===== src/rtl/uart_autobaud.sv =====
// UART auto-baud detector: measures the bit time of a 0x55 sync byte
// and publishes it as a clocks-per-bit divisor.
module uart_autobaud #(
    parameter int                   CNT_WIDTH = 16,
    parameter int                   FILT_LEN  = 3,
    parameter int                   MIN_DIV   = 8,
    parameter logic [CNT_WIDTH-1:0] DEF_DIV   = 16'd868
) (
    input  logic                 clk,
    input  logic                 rst,
    input  logic                 rx,
    input  logic                 start,
    output logic                 busy,
    output logic                 done,
    output logic                 err,
    output logic [CNT_WIDTH-1:0] div,
    output logic                 div_vld
);

    localparam int SW = CNT_WIDTH + 3;
    localparam logic [CNT_WIDTH-1:0] CMAX = '1;
    localparam logic [CNT_WIDTH-1:0] ONE  = {{(CNT_WIDTH-1){1'b0}}, 1'b1};

    typedef enum logic [1:0] {IDLE, ARMED, MEASURE, STOP_CHK} state_e;

    state_e state_q, state_d;

    logic                 s1_q, s2_q;
    logic [FILT_LEN-1:0]  hist_q;
    logic                 filt_q, filt_d, prev_q;
    logic                 fall, rise;

    logic [CNT_WIDTH-1:0] cnt_q, cnt_d, i1_q, i1_d, div_q, div_d;
    logic [SW-1:0]        sum_q, sum_d;
    logic [1:0]           nfall_q, nfall_d;
    logic                 vld_q, vld_d, done_q, done_d, err_q, err_d;

    logic [CNT_WIDTH-1:0] ival, dev, half, eighth;
    logic [SW-1:0]        d_full;
    logic                 sat, in_tol, low_ok, d_ok;

    // Filtered line only moves once the whole history window agrees
    always_comb begin
        filt_d = filt_q;
        if (&hist_q)
            filt_d = 1'b1;
        else if (~|hist_q)
            filt_d = 1'b0;
    end

    always_ff @(posedge clk or posedge rst) begin
        if (rst) begin
            s1_q   <= 1'b1;
            s2_q   <= 1'b1;
            hist_q <= '1;
            filt_q <= 1'b1;
            prev_q <= 1'b1;
        end else begin
            s1_q   <= rx;
            s2_q   <= s1_q;
            hist_q <= {hist_q[FILT_LEN-2:0], s2_q};
            filt_q <= filt_d;
            prev_q <= filt_q;
        end
    end

    assign fall = prev_q & ~filt_q;
    assign rise = ~prev_q & filt_q;

    assign sat    = (cnt_q == CMAX);
    assign ival   = cnt_q + ONE;
    assign dev    = (ival >= i1_q) ? ival - i1_q : i1_q - ival;
    assign in_tol = (dev <= (i1_q >> 2));
    assign half   = i1_q >> 1;
    assign eighth = i1_q >> 3;
    assign low_ok = (ival >= half - eighth) && (ival <= half + eighth);
    assign d_full = (sum_q + {{(SW-3){1'b0}}, 3'd4}) >> 3;
    assign d_ok   = (d_full[SW-1:CNT_WIDTH] == '0) && (d_full >= SW'(MIN_DIV));

    always_ff @(posedge clk or posedge rst) begin
        if (rst)
            state_q <= IDLE;
        else
            state_q <= state_d;
    end

    always_comb begin
        state_d = state_q;
        unique case (state_q)
            IDLE:     if (start) state_d = ARMED;
            ARMED:    if (fall) state_d = MEASURE;
            MEASURE: begin
                if (sat)
                    state_d = IDLE;
                else if (fall) begin
                    if (nfall_q != 2'd0 && !in_tol)
                        state_d = IDLE;
                    else if (nfall_q == 2'd3)
                        state_d = STOP_CHK;
                end
            end
            STOP_CHK: if (sat || rise) state_d = IDLE;
            default:  state_d = IDLE;
        endcase
    end

    always_comb begin
        done_d  = 1'b0;
        err_d   = 1'b0;
        div_d   = div_q;
        vld_d   = vld_q;
        cnt_d   = cnt_q;
        i1_d    = i1_q;
        sum_d   = sum_q;
        nfall_d = nfall_q;
        unique case (state_q)
            ARMED: begin
                if (fall) begin
                    cnt_d   = '0;
                    sum_d   = '0;
                    nfall_d = 2'd0;
                end
            end
            MEASURE: begin
                if (sat)
                    err_d = 1'b1;
                else if (fall) begin
                    cnt_d   = '0;
                    nfall_d = nfall_q + 2'd1;
                    sum_d   = sum_q + {3'b000, ival};
                    if (nfall_q == 2'd0)
                        i1_d = ival;
                    else if (!in_tol)
                        err_d = 1'b1;
                end else
                    cnt_d = cnt_q + ONE;
            end
            STOP_CHK: begin
                if (sat)
                    err_d = 1'b1;
                else if (rise) begin
                    if (low_ok && d_ok) begin
                        done_d = 1'b1;
                        div_d  = d_full[CNT_WIDTH-1:0];
                        vld_d  = 1'b1;
                    end else
                        err_d = 1'b1;
                end else
                    cnt_d = cnt_q + ONE;
            end
            default: ;
        endcase
    end

    always_ff @(posedge clk or posedge rst) begin
        if (rst) begin
            cnt_q   <= '0;
            i1_q    <= '0;
            sum_q   <= '0;
            nfall_q <= 2'd0;
            div_q   <= DEF_DIV;
            vld_q   <= 1'b0;
            done_q  <= 1'b0;
            err_q   <= 1'b0;
        end else begin
            cnt_q   <= cnt_d;
            i1_q    <= i1_d;
            sum_q   <= sum_d;
            nfall_q <= nfall_d;
            div_q   <= div_d;
            vld_q   <= vld_d;
            done_q  <= done_d;
            err_q   <= err_d;
        end
    end

    assign busy    = (state_q != IDLE);
    assign done    = done_q;
    assign err     = err_q;
    assign div     = div_q;
    assign div_vld = vld_q;

endmodule


===== config.mk =====
export PLATFORM = asap7
export DESIGN_NAME = uart_autobaud
export DESIGN_NICKNAME = d
export VERILOG_FILES = /design/src/rtl/uart_autobaud.sv
export SDC_FILE = /design/constraint.sdc
export NUM_CORES = 1
export LEC_CHECK = 0
export ABC_AREA = 1
export ABC_CLOCK_PERIOD_IN_PS = 2120
export BUFFER_PORTS_ARGS = -buffer_cell BUFx3_ASAP7_75t_R
export CELL_PAD_IN_SITES_DETAIL_PLACEMENT = 0
export CELL_PAD_IN_SITES_GLOBAL_PLACEMENT = 1
export CORE_ASPECT_RATIO = 0.7
export CORE_UTILIZATION = 51
export CORNER = TC
export CTS_CLUSTER_SIZE = 16
export DETAILED_ROUTE_END_ITERATION = 10
export PLACE_DENSITY_LB_ADDON = 0.2
export SYNTH_ARGS = -nofsm -noshare
export SYNTH_HDL_FRONTEND = slang
export SYNTH_SLANG_ARGS = --single-unit

===== constraint.sdc =====
# times in ps, capacitances in fF
create_clock -name clk -period 2120 [get_ports clk]
set_input_delay 318 -clock clk [delete_from_list [all_inputs] [get_ports clk]]
set_output_delay 318 -clock clk [all_outputs]
set_load 3 [all_outputs]

==> results_tabular.tex, run 1 <==
\begin{tabular}{lr}
\hline
Metric & Value \\
\hline
\multicolumn{2}{l}{\textbf{Run status}} \\
\quad Outcome & completed \\
\multicolumn{2}{l}{\textbf{Drt}} \\
\quad Antenna violation net count after detailed routing & 0 \\
\quad Via count & around 11,000 \\
\quad First-pass iteration count of the detailed router & 4 \\
\quad Residual DRC count & 0 \\
\quad Total detailed-routing wirelength & around 3200 µm \\
\quad Avg Vias per Cell & roughly 7.5 \\
\quad Routed length per placed instance & about 2.2 µm \\
\quad 1st-iter DRT viols & roughly 180 \\
\multicolumn{2}{l}{\textbf{Floorplanning}} \\
\quad Horiz. Die Dim & roughly 22 µm \\
\quad Die height & 16.0 µm \\
\quad Effective utilization at floorplan & $\sim$52\% \\
\quad Die Area & approximately 350 µm² \\
\quad Area of the core region & 274 µm² \\
\quad Ports placed on the boundary & 24 \\
\quad Site Rows & 51 \\
\multicolumn{2}{l}{\textbf{Critical path}} \\
\quad Number of cells on the worst reg-to-reg path & 24 \\
\quad Type of origin of the critical path & flip-flop \\
\quad Cell breakdown of the critical path & NOR2x2 > NAND2x2 > NOR2x1 > NAND2x1 > NOR2x1 > INVx2 > AOI21x1 > NOR2x2 > NAND2x2 > INVx2 > NAND2x2 > NOR3x1 > NOR2x2 > NAND2x2 > NAND2x1 > XOR2x2 > OAI21x1 > NOR2x1 > NAND2x1 > OAI21x1 > AOI21x1 > OAI21x1 > AND2x2 > AOI21x1 \\
\quad Cell with the most instances on the worst path & NAND2x2 \\
\quad Cell type of the slowest stage on the worst timing path & NOR2x2 \\
\quad Delay of the slowest cell on the worst path & around 100 ps \\
\quad End of the worst register-to-register path & state\_q[1]\$\_DFFE\_PP0P\_ \\
\quad Worst EP required & 2170 ps \\
\quad Worst-path maximum fanout & 20 \\
\quad Critical path data arrival time & $\sim$900 ps \\
\quad Worst reg-to-reg setup slack & approximately 1300 ps \\
\quad Category of the most critical setup path & reg -> reg \\
\quad Crit path capture type & flip-flop \\
\quad Startpoint of the worst register-to-register path & cnt\_q[0]\$\_DFFE\_PP0P\_ \\
\multicolumn{2}{l}{\textbf{Layout}} \\
\quad Post-route cell area & around 150 µm² \\
\quad Number of nets in the layout & 1,345 \\
\quad Fin cells & $\sim$1,400 \\
\quad Layout overhead on the synthesized area & 5.75\% \\
\quad Antenna diode count & 0 \\
\quad Ratio of cells with drive above 1 in the final layout & between 10\% and 20\% \\
\multicolumn{2}{l}{\textbf{Clocking}} \\
\quad Clock input transition at the sequential cells of the worst setup and hold paths & 33 ps \\
\quad Clock insertion delay at the later pin of the skew report & about 69 ps \\
\quad Maximum root-to-sink buffer count & 2 \\
\quad Clock net sink count & between 80 and 90 \\
\quad CTS root buffer & BUFx4 \\
\quad TritonCTS clock tree & done \\
\quad H-tree levels & 3 \\
\quad Resize count post-CTS & 0 \\
\quad TritonCTS buffer count & 9 \\
\quad Post-CTS setup buffers & 0 \\
\quad Post-cts hold buffer count & 0 \\
\multicolumn{2}{l}{\textbf{Pwr}} \\
\quad Static leakage & 0.131 µW \\
\quad Pwr/cell area & $\sim$3100 nW/µm² \\
\quad Worst vdd rail ir drop & between 1 and 1.5 mV \\
\multicolumn{2}{l}{\textbf{Placement}} \\
\quad Half-perimeter wire length after placement & $\sim$2700 µm \\
\quad Pre-CTS setup slack & about 1300 ps \\
\quad Count of buffers from port buffering & 23 \\
\quad Placer congestion estimate & roughly 0.60 \\
\quad Post-placement cell count & between 1,000 and 1,500 \\
\quad Total placed instance area & 148 µm² \\
\multicolumn{2}{l}{\textbf{STA}} \\
\quad Max frequency & roughly 1.2 GHz \\
\quad Worst hold margin & 46.9 ps \\
\quad Unrepaired setup endpoints after global routing & false \\
\quad Worst-case setup margin in the final layout & approximately 1300 ps \\
\quad Final setup violation count & 0 \\
\quad Fraction of the cycle the final worst path needs & 40.2\% \\
\quad Minimum clock period & 853 ps \\
\quad Remaining max-slew budget at the tightest pin & between 20 and 25\% \\
\quad Worst-margin pin slew & around 250 ps \\
\quad Maximum clock skew at final layout & 6.97 ps \\
\quad Setup tns final & 0 ps \\
\quad Count of final max-slew check failures & 0 \\
\quad Endpoints failing hold & 0 \\
\multicolumn{2}{l}{\textbf{Global routing}} \\
\quad M3 Track Usage GR & between 10\% and 20\% \\
\quad Global-route wire length before repair & slightly below 5000 µm \\
\quad M4 usage & between 2 and 2.5\% \\
\quad M2 routing resource usage after global routing & 31.7\% \\
\quad Total congestion overflow after global routing & 0 \\
\quad Via count of the first global-routing pass & between 9,000 and 10,000 \\
\quad Global routing usage summed across all routing layers & between 10\% and 20\% \\
\quad Pin count of the biggest net entering global routing & 47 \\
\quad Busiest layer in global routing & M2 \\
\multicolumn{2}{l}{\textbf{Yosys}} \\
\quad Gate count after technology mapping & around 1,200 \\
\quad Fraction of synthesized cell area taken by the top area cell type & approximately 22\% \\
\quad Number of flip-flops and latches in the synthesized netlist & between 80 and 90 \\
\quad Ranking of synthesized cells by area & DFFASRHQNx1, OAI21x1, NOR2x1, NAND2x1, AOI21x1 \\
\quad Largest family of logic cells by synthesized area & simple AND/OR/NAND/NOR gates \\
\quad Mapped Area & between 100 and 150 µm² \\
\quad XOR/XNOR share of the synthesized area & around 8\% \\
\quad Share of synthesized cell area in full adder, half adder and majority cells & around 1.8\% \\
\quad Unique cell type count in the Yosys netlist & 37 \\
\quad Area share of and/or/nand/nor cells after synthesis & 30.3\% \\
\quad Share of the synthesized area in compound gates (AO/OA/AOI/OAI) & around 29\% \\
\quad Fraction of the yosys area taken by sequential cells & between 20 and 25\% \\
\quad Count of yosys warnings during synthesis & 1 \\
\quad Per-instance average area after synthesis & 0.114 µm² \\
\quad Cell taking the most area after synthesis & DFFASRHQNx1 \\
\multicolumn{2}{l}{\textbf{Worst hold path}} \\
\quad Hold Startpoint & s2\_q\$\_DFF\_PP1\_ \\
\quad Hold Crit Endpoint & hist\_q[0]\$\_DFF\_PP1\_ \\
\quad Instance count along the most critical hold path & 1 \\
\quad Path type of the worst min-delay path & reg -> reg \\
\multicolumn{2}{l}{\textbf{Job}} \\
\quad Max-cap check violation count & 0 \\
\hline
\end{tabular}
-- critical path, delay by kind of cell (launching register included) --
family,cells,cell delay (ps)
compound gates,6,113
xor+xnor,1,29
simple gates,15,550
flops,1,89
buf+inv,2,32
-- worst max-delay path by stage --
stage	from	end	slack (ps)	cells past startpoint
final	cnt_q[0]$_DFFE_PP0P_	state_q[1]$_DFFE_PP0P_	1267	24
after global routing	cnt_q[0]$_DFFE_PP0P_	state_q[1]$_DFFE_PP0P_	1233	25
after detailed placement	cnt_q[0]$_DFFE_PP0P_	err$_DFF_PP0_	1283	24
after floorplan	i1_q[3]$_DFFE_PP0P_	div[0]$_DFFE_PP0P_	1370	23
after CTS	cnt_q[0]$_DFFE_PP0P_	state_q[1]$_DFFE_PP0P_	1280	24
after global placement	i1_q[3]$_DFFE_PP0P_	div[14]$_DFFE_PP0P_	1286	22
-- cell usage after synthesis --
| cell | count |
|---|---|
| OR4x1 | 2 |
| NAND2x1 | 130 |
| NOR3x2 | 1 |
| AOI21x1 | 92 |
| OAI22x1 | 5 |
| FAx1 | 10 |
| NAND2x2 | 10 |
| BUFx3 | 4 |
| BUFx2 | 26 |
| AO32x1 | 20 |
| AND3x1 | 41 |
| OR2x2 | 11 |
| OAI21x1 | 128 |
| TIEHIx1 | 1 |
| AOI211x1 | 1 |
| INVx1 | 226 |
| AO22x1 | 14 |
| NAND3x2 | 1 |
| NOR2x1 | 151 |
| OA21x2 | 28 |
| AO221x1 | 1 |
| OA211x2 | 3 |
| NOR2x2 | 10 |
| BUFx6f | 3 |
| XNOR2x2 | 7 |
| NOR3x1 | 16 |
| MAJx2 | 4 |
| AO21x1 | 80 |
| XOR2x2 | 64 |
| NAND3x1 | 19 |
| AOI22x1 | 4 |
| INVx2 | 4 |
| AND4x1 | 3 |
| DFFASRHQNx1 | 81 |
| OR3x1 | 9 |
| AND5x1 | 2 |
| AND2x2 | 37 |
-- routing by layer --
metal | wire length, µm | vias up
M1 | - | 4099
M2 | 1430 | 5956
M3 | 1380 | 661
M4 | 354 | 30
M5 | 29 | 0
M6 | 0 | 0
M7 | 0 | -
-- cells in the final DEF, fill, tap and decap left out, types with 9 or more instances in the layout --
cell	instances
XOR2x2	64
NAND2x1	130
OA21x2	28
NAND3x1	19
OR2x2	11
NOR2x2	10
INVx1	225
NOR2x1	151
AOI21x1	92
AND3x1	41
BUFx4	9
TIEHIx1	81
OAI21x1	128
NAND2x2	10
OR3x1	9
FAx1	10
AO32x1	20
AO22x1	14
AO21x1	80
BUFx3	24
DFFASRHQNx1	81
AND2x2	37
NOR3x1	16
-- where the power goes --
part           internal (µW)  switching, µW  total, µW
logic                    146            255        401
registers               34.3           7.24       41.6
clock network           9.80           19.3       29.1
-- stage by stage --
step           util [%]  power, µW
6_report           54.8        472
3_3_place_gp       54.0        440
4_1_cts            54.8        471
2_1_floorplan         -        405
5_1_grt            54.8        493
3_5_place_dp       54.0        442
-- layout make-up --
cell class                      instances  area, µm²
Sequential cell                        81       30.7
Inverter                              230       10.1
Clock inverter                          7       1.34
Tie cell                               81       3.54
Timing Repair Buffer                   24       2.10
Multi-Input combinational cell        904       98.6
Tap cell                              102       2.97
Fill cell                            1577        124
Clock buffer                            9      0.919
-- state kept, by name, indices dropped and copies added, names as in the netlist, 2 cells and up --
register,count
cnt_q,16
i1_q,16
state_q,2
div,16
nfall_q,2
sum_q,19
hist_q,3
-- kinds of logic after synthesis --
group           count (synthesis)
flops                          81
compound gates                376
simple gates                  443
buf+inv                       263
fa+ha+maj                      14
other cells                     1
xor+xnor                       71
Note: power is estimated with default switching activity, not from simulation.
==> run 2, diff against run 1 <==
--- a/config.mk
+++ b/config.mk
@@ -6,7 +6,7 @@
 export NUM_CORES = 1
 export LEC_CHECK = 0
 export ABC_AREA = 1
-export ABC_CLOCK_PERIOD_IN_PS = 2120
+export ABC_CLOCK_PERIOD_IN_PS = 825
 export BUFFER_PORTS_ARGS = -buffer_cell BUFx3_ASAP7_75t_R
 export CELL_PAD_IN_SITES_DETAIL_PLACEMENT = 0
 export CELL_PAD_IN_SITES_GLOBAL_PLACEMENT = 1
==> constraint.sdc (replaced) <==
# times in ps, capacitances in fF
create_clock -name clk -period 825 [get_ports clk]
set_input_delay 123.75 -clock clk [delete_from_list [all_inputs] [get_ports clk]]
set_output_delay 123.75 -clock clk [all_outputs]
set_load 3 [all_outputs]
==> results_tabular.tex, run 2 (synthesis results as in run 1) <==
\begin{tabular}{lr}
\hline
Metric & Value \\
\hline
\multicolumn{2}{l}{\textbf{Drt}} \\
\quad Avg Vias per Cell & 7.39 \\
\quad Total detailed-routing wirelength & between 3000 and 4000 µm \\
\quad Total routed wire length on the M2 layer & approximately 1500 µm \\
\quad Antenna violation net count after detailed routing & 0 \\
\quad Residual DRC count & 0 \\
\quad Detailed-routed wire length on M4 & around 310 µm \\
\quad 1st-iter DRT viols & around 180 \\
\quad Routed length per placed instance & between 2 and 2.5 µm \\
\quad First-pass iteration count of the detailed router & 3 \\
\quad M3 wire length & 1370 µm \\
\quad Via count & $\sim$11,000 \\
\multicolumn{2}{l}{\textbf{Layout}} \\
\quad Layout overhead on the synthesized area & 6.41\% \\
\quad Number of nets in the layout & 1,359 \\
\quad Post-route cell area & 151 µm² \\
\quad Most flops, register & sum\_q \\
\quad Max reg flops & 19 \\
\quad Fin cells & $\sim$1,500 \\
\quad Ratio of cells with drive above 1 in the final layout & 17.4\% \\
\quad Most used cells in the layout excluding fill and tap cells & INVx1, NOR2x1, NAND2x1 \\
\quad Share of the core filled with cells in the final layout & 55.1\% \\
\quad Antenna diode count & 0 \\
\quad Most common cell after layout, fill and taps aside & INVx1 \\
\multicolumn{2}{l}{\textbf{Critical path}} \\
\quad Type of origin of the critical path & flip-flop \\
\quad Critical path data arrival time & roughly 830 ps \\
\quad Worst EP required & slightly below 900 ps \\
\quad Number of cells on the worst reg-to-reg path & 20 \\
\quad Crit path capture type & flip-flop \\
\quad Worst-path maximum fanout & 18 \\
\quad Category of the most critical setup path & reg -> reg \\
\multicolumn{2}{l}{\textbf{Placement}} \\
\quad Placer congestion estimate & 0.608 \\
\quad Count of buffers from port buffering & 23 \\
\quad Total placed instance area & between 100 and 150 µm² \\
\quad Pre-CTS setup slack & 53.1 ps \\
\quad Post-placement cell count & 1,436 \\
\quad Half-perimeter wire length after placement & 2610 µm \\
\multicolumn{2}{l}{\textbf{Global routing}} \\
\quad Pin count of the biggest net entering global routing & 44 \\
\quad Global-route wire length before repair & between 4000 and 5000 µm \\
\quad Total congestion overflow after global routing & 0 \\
\quad Via count of the first global-routing pass & between 9,000 and 10,000 \\
\quad Global routing usage summed across all routing layers & between 10\% and 20\% \\
\multicolumn{2}{l}{\textbf{STA}} \\
\quad Max frequency & 1.28 GHz \\
\quad Final setup violation count & 0 \\
\quad Fraction of the cycle the final worst path needs & $\sim$95\% \\
\quad Minimum clock period & between 700 and 800 ps \\
\quad Setup tns final & 0 ps \\
\quad Unrepaired setup endpoints after global routing & false \\
\quad Maximum clock skew at final layout & 4.91 ps \\
\quad Remaining max-slew budget at the tightest pin & 34.8\% \\
\quad Endpoints failing hold & 0 \\
\quad Count of final max-slew check failures & 0 \\
\quad Worst-case setup margin in the final layout & between 40 and 50 ps \\
\quad Worst-margin pin slew & 209 ps \\
\multicolumn{2}{l}{\textbf{Pwr}} \\
\quad Static leakage & approximately 0.13 µW \\
\quad Worst vdd rail ir drop & around 3.0 mV \\
\quad Pwr/cell area & 8130 nW/µm² \\
\multicolumn{2}{l}{\textbf{Floorplanning}} \\
\quad Die Area & 351 µm² \\
\quad Area of the core region & 274 µm² \\
\quad Ports placed on the boundary & 24 \\
\quad Effective utilization at floorplan & between 50\% and 60\% \\
\quad Die height & 16.0 µm \\
\quad Horiz. Die Dim & 22.0 µm \\
\quad Site Rows & 51 \\
\multicolumn{2}{l}{\textbf{Clocking}} \\
\quad Resize count post-CTS & 0 \\
\quad TritonCTS clock tree & done \\
\quad CTS root buffer & BUFx4 \\
\quad Clock insertion delay at the later pin of the skew report & between 60 and 70 ps \\
\quad Clock input transition at the sequential cells of the worst setup and hold paths & 25 ps \\
\quad Post-cts hold buffer count & 0 \\
\quad TritonCTS buffer count & 9 \\
\quad H-tree levels & 3 \\
\quad Post-CTS setup buffers & 0 \\
\quad Maximum root-to-sink buffer count & 2 \\
\quad Clock net sink count & between 80 and 90 \\
\multicolumn{2}{l}{\textbf{Worst hold path}} \\
\quad Instance count along the most critical hold path & 1 \\
\quad Path type of the worst min-delay path & reg -> reg \\
\multicolumn{2}{l}{\textbf{Run status}} \\
\quad Outcome & completed \\
\multicolumn{2}{l}{\textbf{Job}} \\
\quad Max-cap check violation count & 0 \\
\hline
\end{tabular}
run 2: worst paths after layout:
kind	from	end	slack [ps]
worst max-delay path	i1_q[2]$_DFFE_PP0P_	div[12]$_DFFE_PP0P_	44
worst min-delay path	s2_q$_DFF_PP1_	hist_q[0]$_DFF_PP1_	46
worst max register to register	i1_q[2]$_DFFE_PP0P_	div[12]$_DFFE_PP0P_	44
worst min register to register	s2_q$_DFF_PP1_	hist_q[0]$_DFF_PP1_	46
max in group asynchronous	rst	div[2]$_DFFE_PP1P_	571
min in group asynchronous	rst	sum_q[17]$_DFFE_PP0P_	80
run 2: final cells by class:
type	instances	area, µm²
tie cells	81	3.54
multi-input cells	904	98.6
well taps	102	2.97
inverters	230	10.1
repair buffers	38	3.32
clock inverters	2	0.190
fillers	1657	123
clock buffers	14	1.78
flip-flops and latches	81	30.7
run 2: worst max-delay path, cell delays in order (launching register included):
cell and delay [ps]:
DFFASRHQNx1 82, INVx1 48, FAx1 43, FAx1 42
AND3x1 35, NOR2x1 16, OA21x2 27, AOI21x1 17
AND3x1 39, OAI21x1 12, AO22x1 31, FAx1 35
FAx1 81, XNOR2x2 48, OR3x1 27, AO21x1 25
OAI21x1 15, NAND2x1 11, AOI21x1 20, NAND3x1 66
OAI21x1 29
run 2: layer usage:
metal	vias to the layer above	part of all wire, %	GRT usage (%)
M5	0	1.0	1.10
M4	39	9.7	2.40
M6	0	0	0
M3	571	43	19.0
M1	4127	-	-
M7	-	0	0
M2	5994	46	31.1
run 2: power breakdown:
part	internal, µW	switching (µW)	total, µW	leakage [µW]
Clock	41.3	42.7	84.1	0.00253
Combinational	381	663	1040	0.119
Sequential	88.3	13.7	102	0.0119
Total	511	719	1230	0.134
run 2: metrics by stage:
stage                     total power (µW)  hold slack [ps]
after floorplan                       1040             46.6
after global placement                1140             47.1
final                                 1230             46.3
after global routing                  1280             47.2
after detailed placement              1140             47.5
after CTS                             1230             46.6
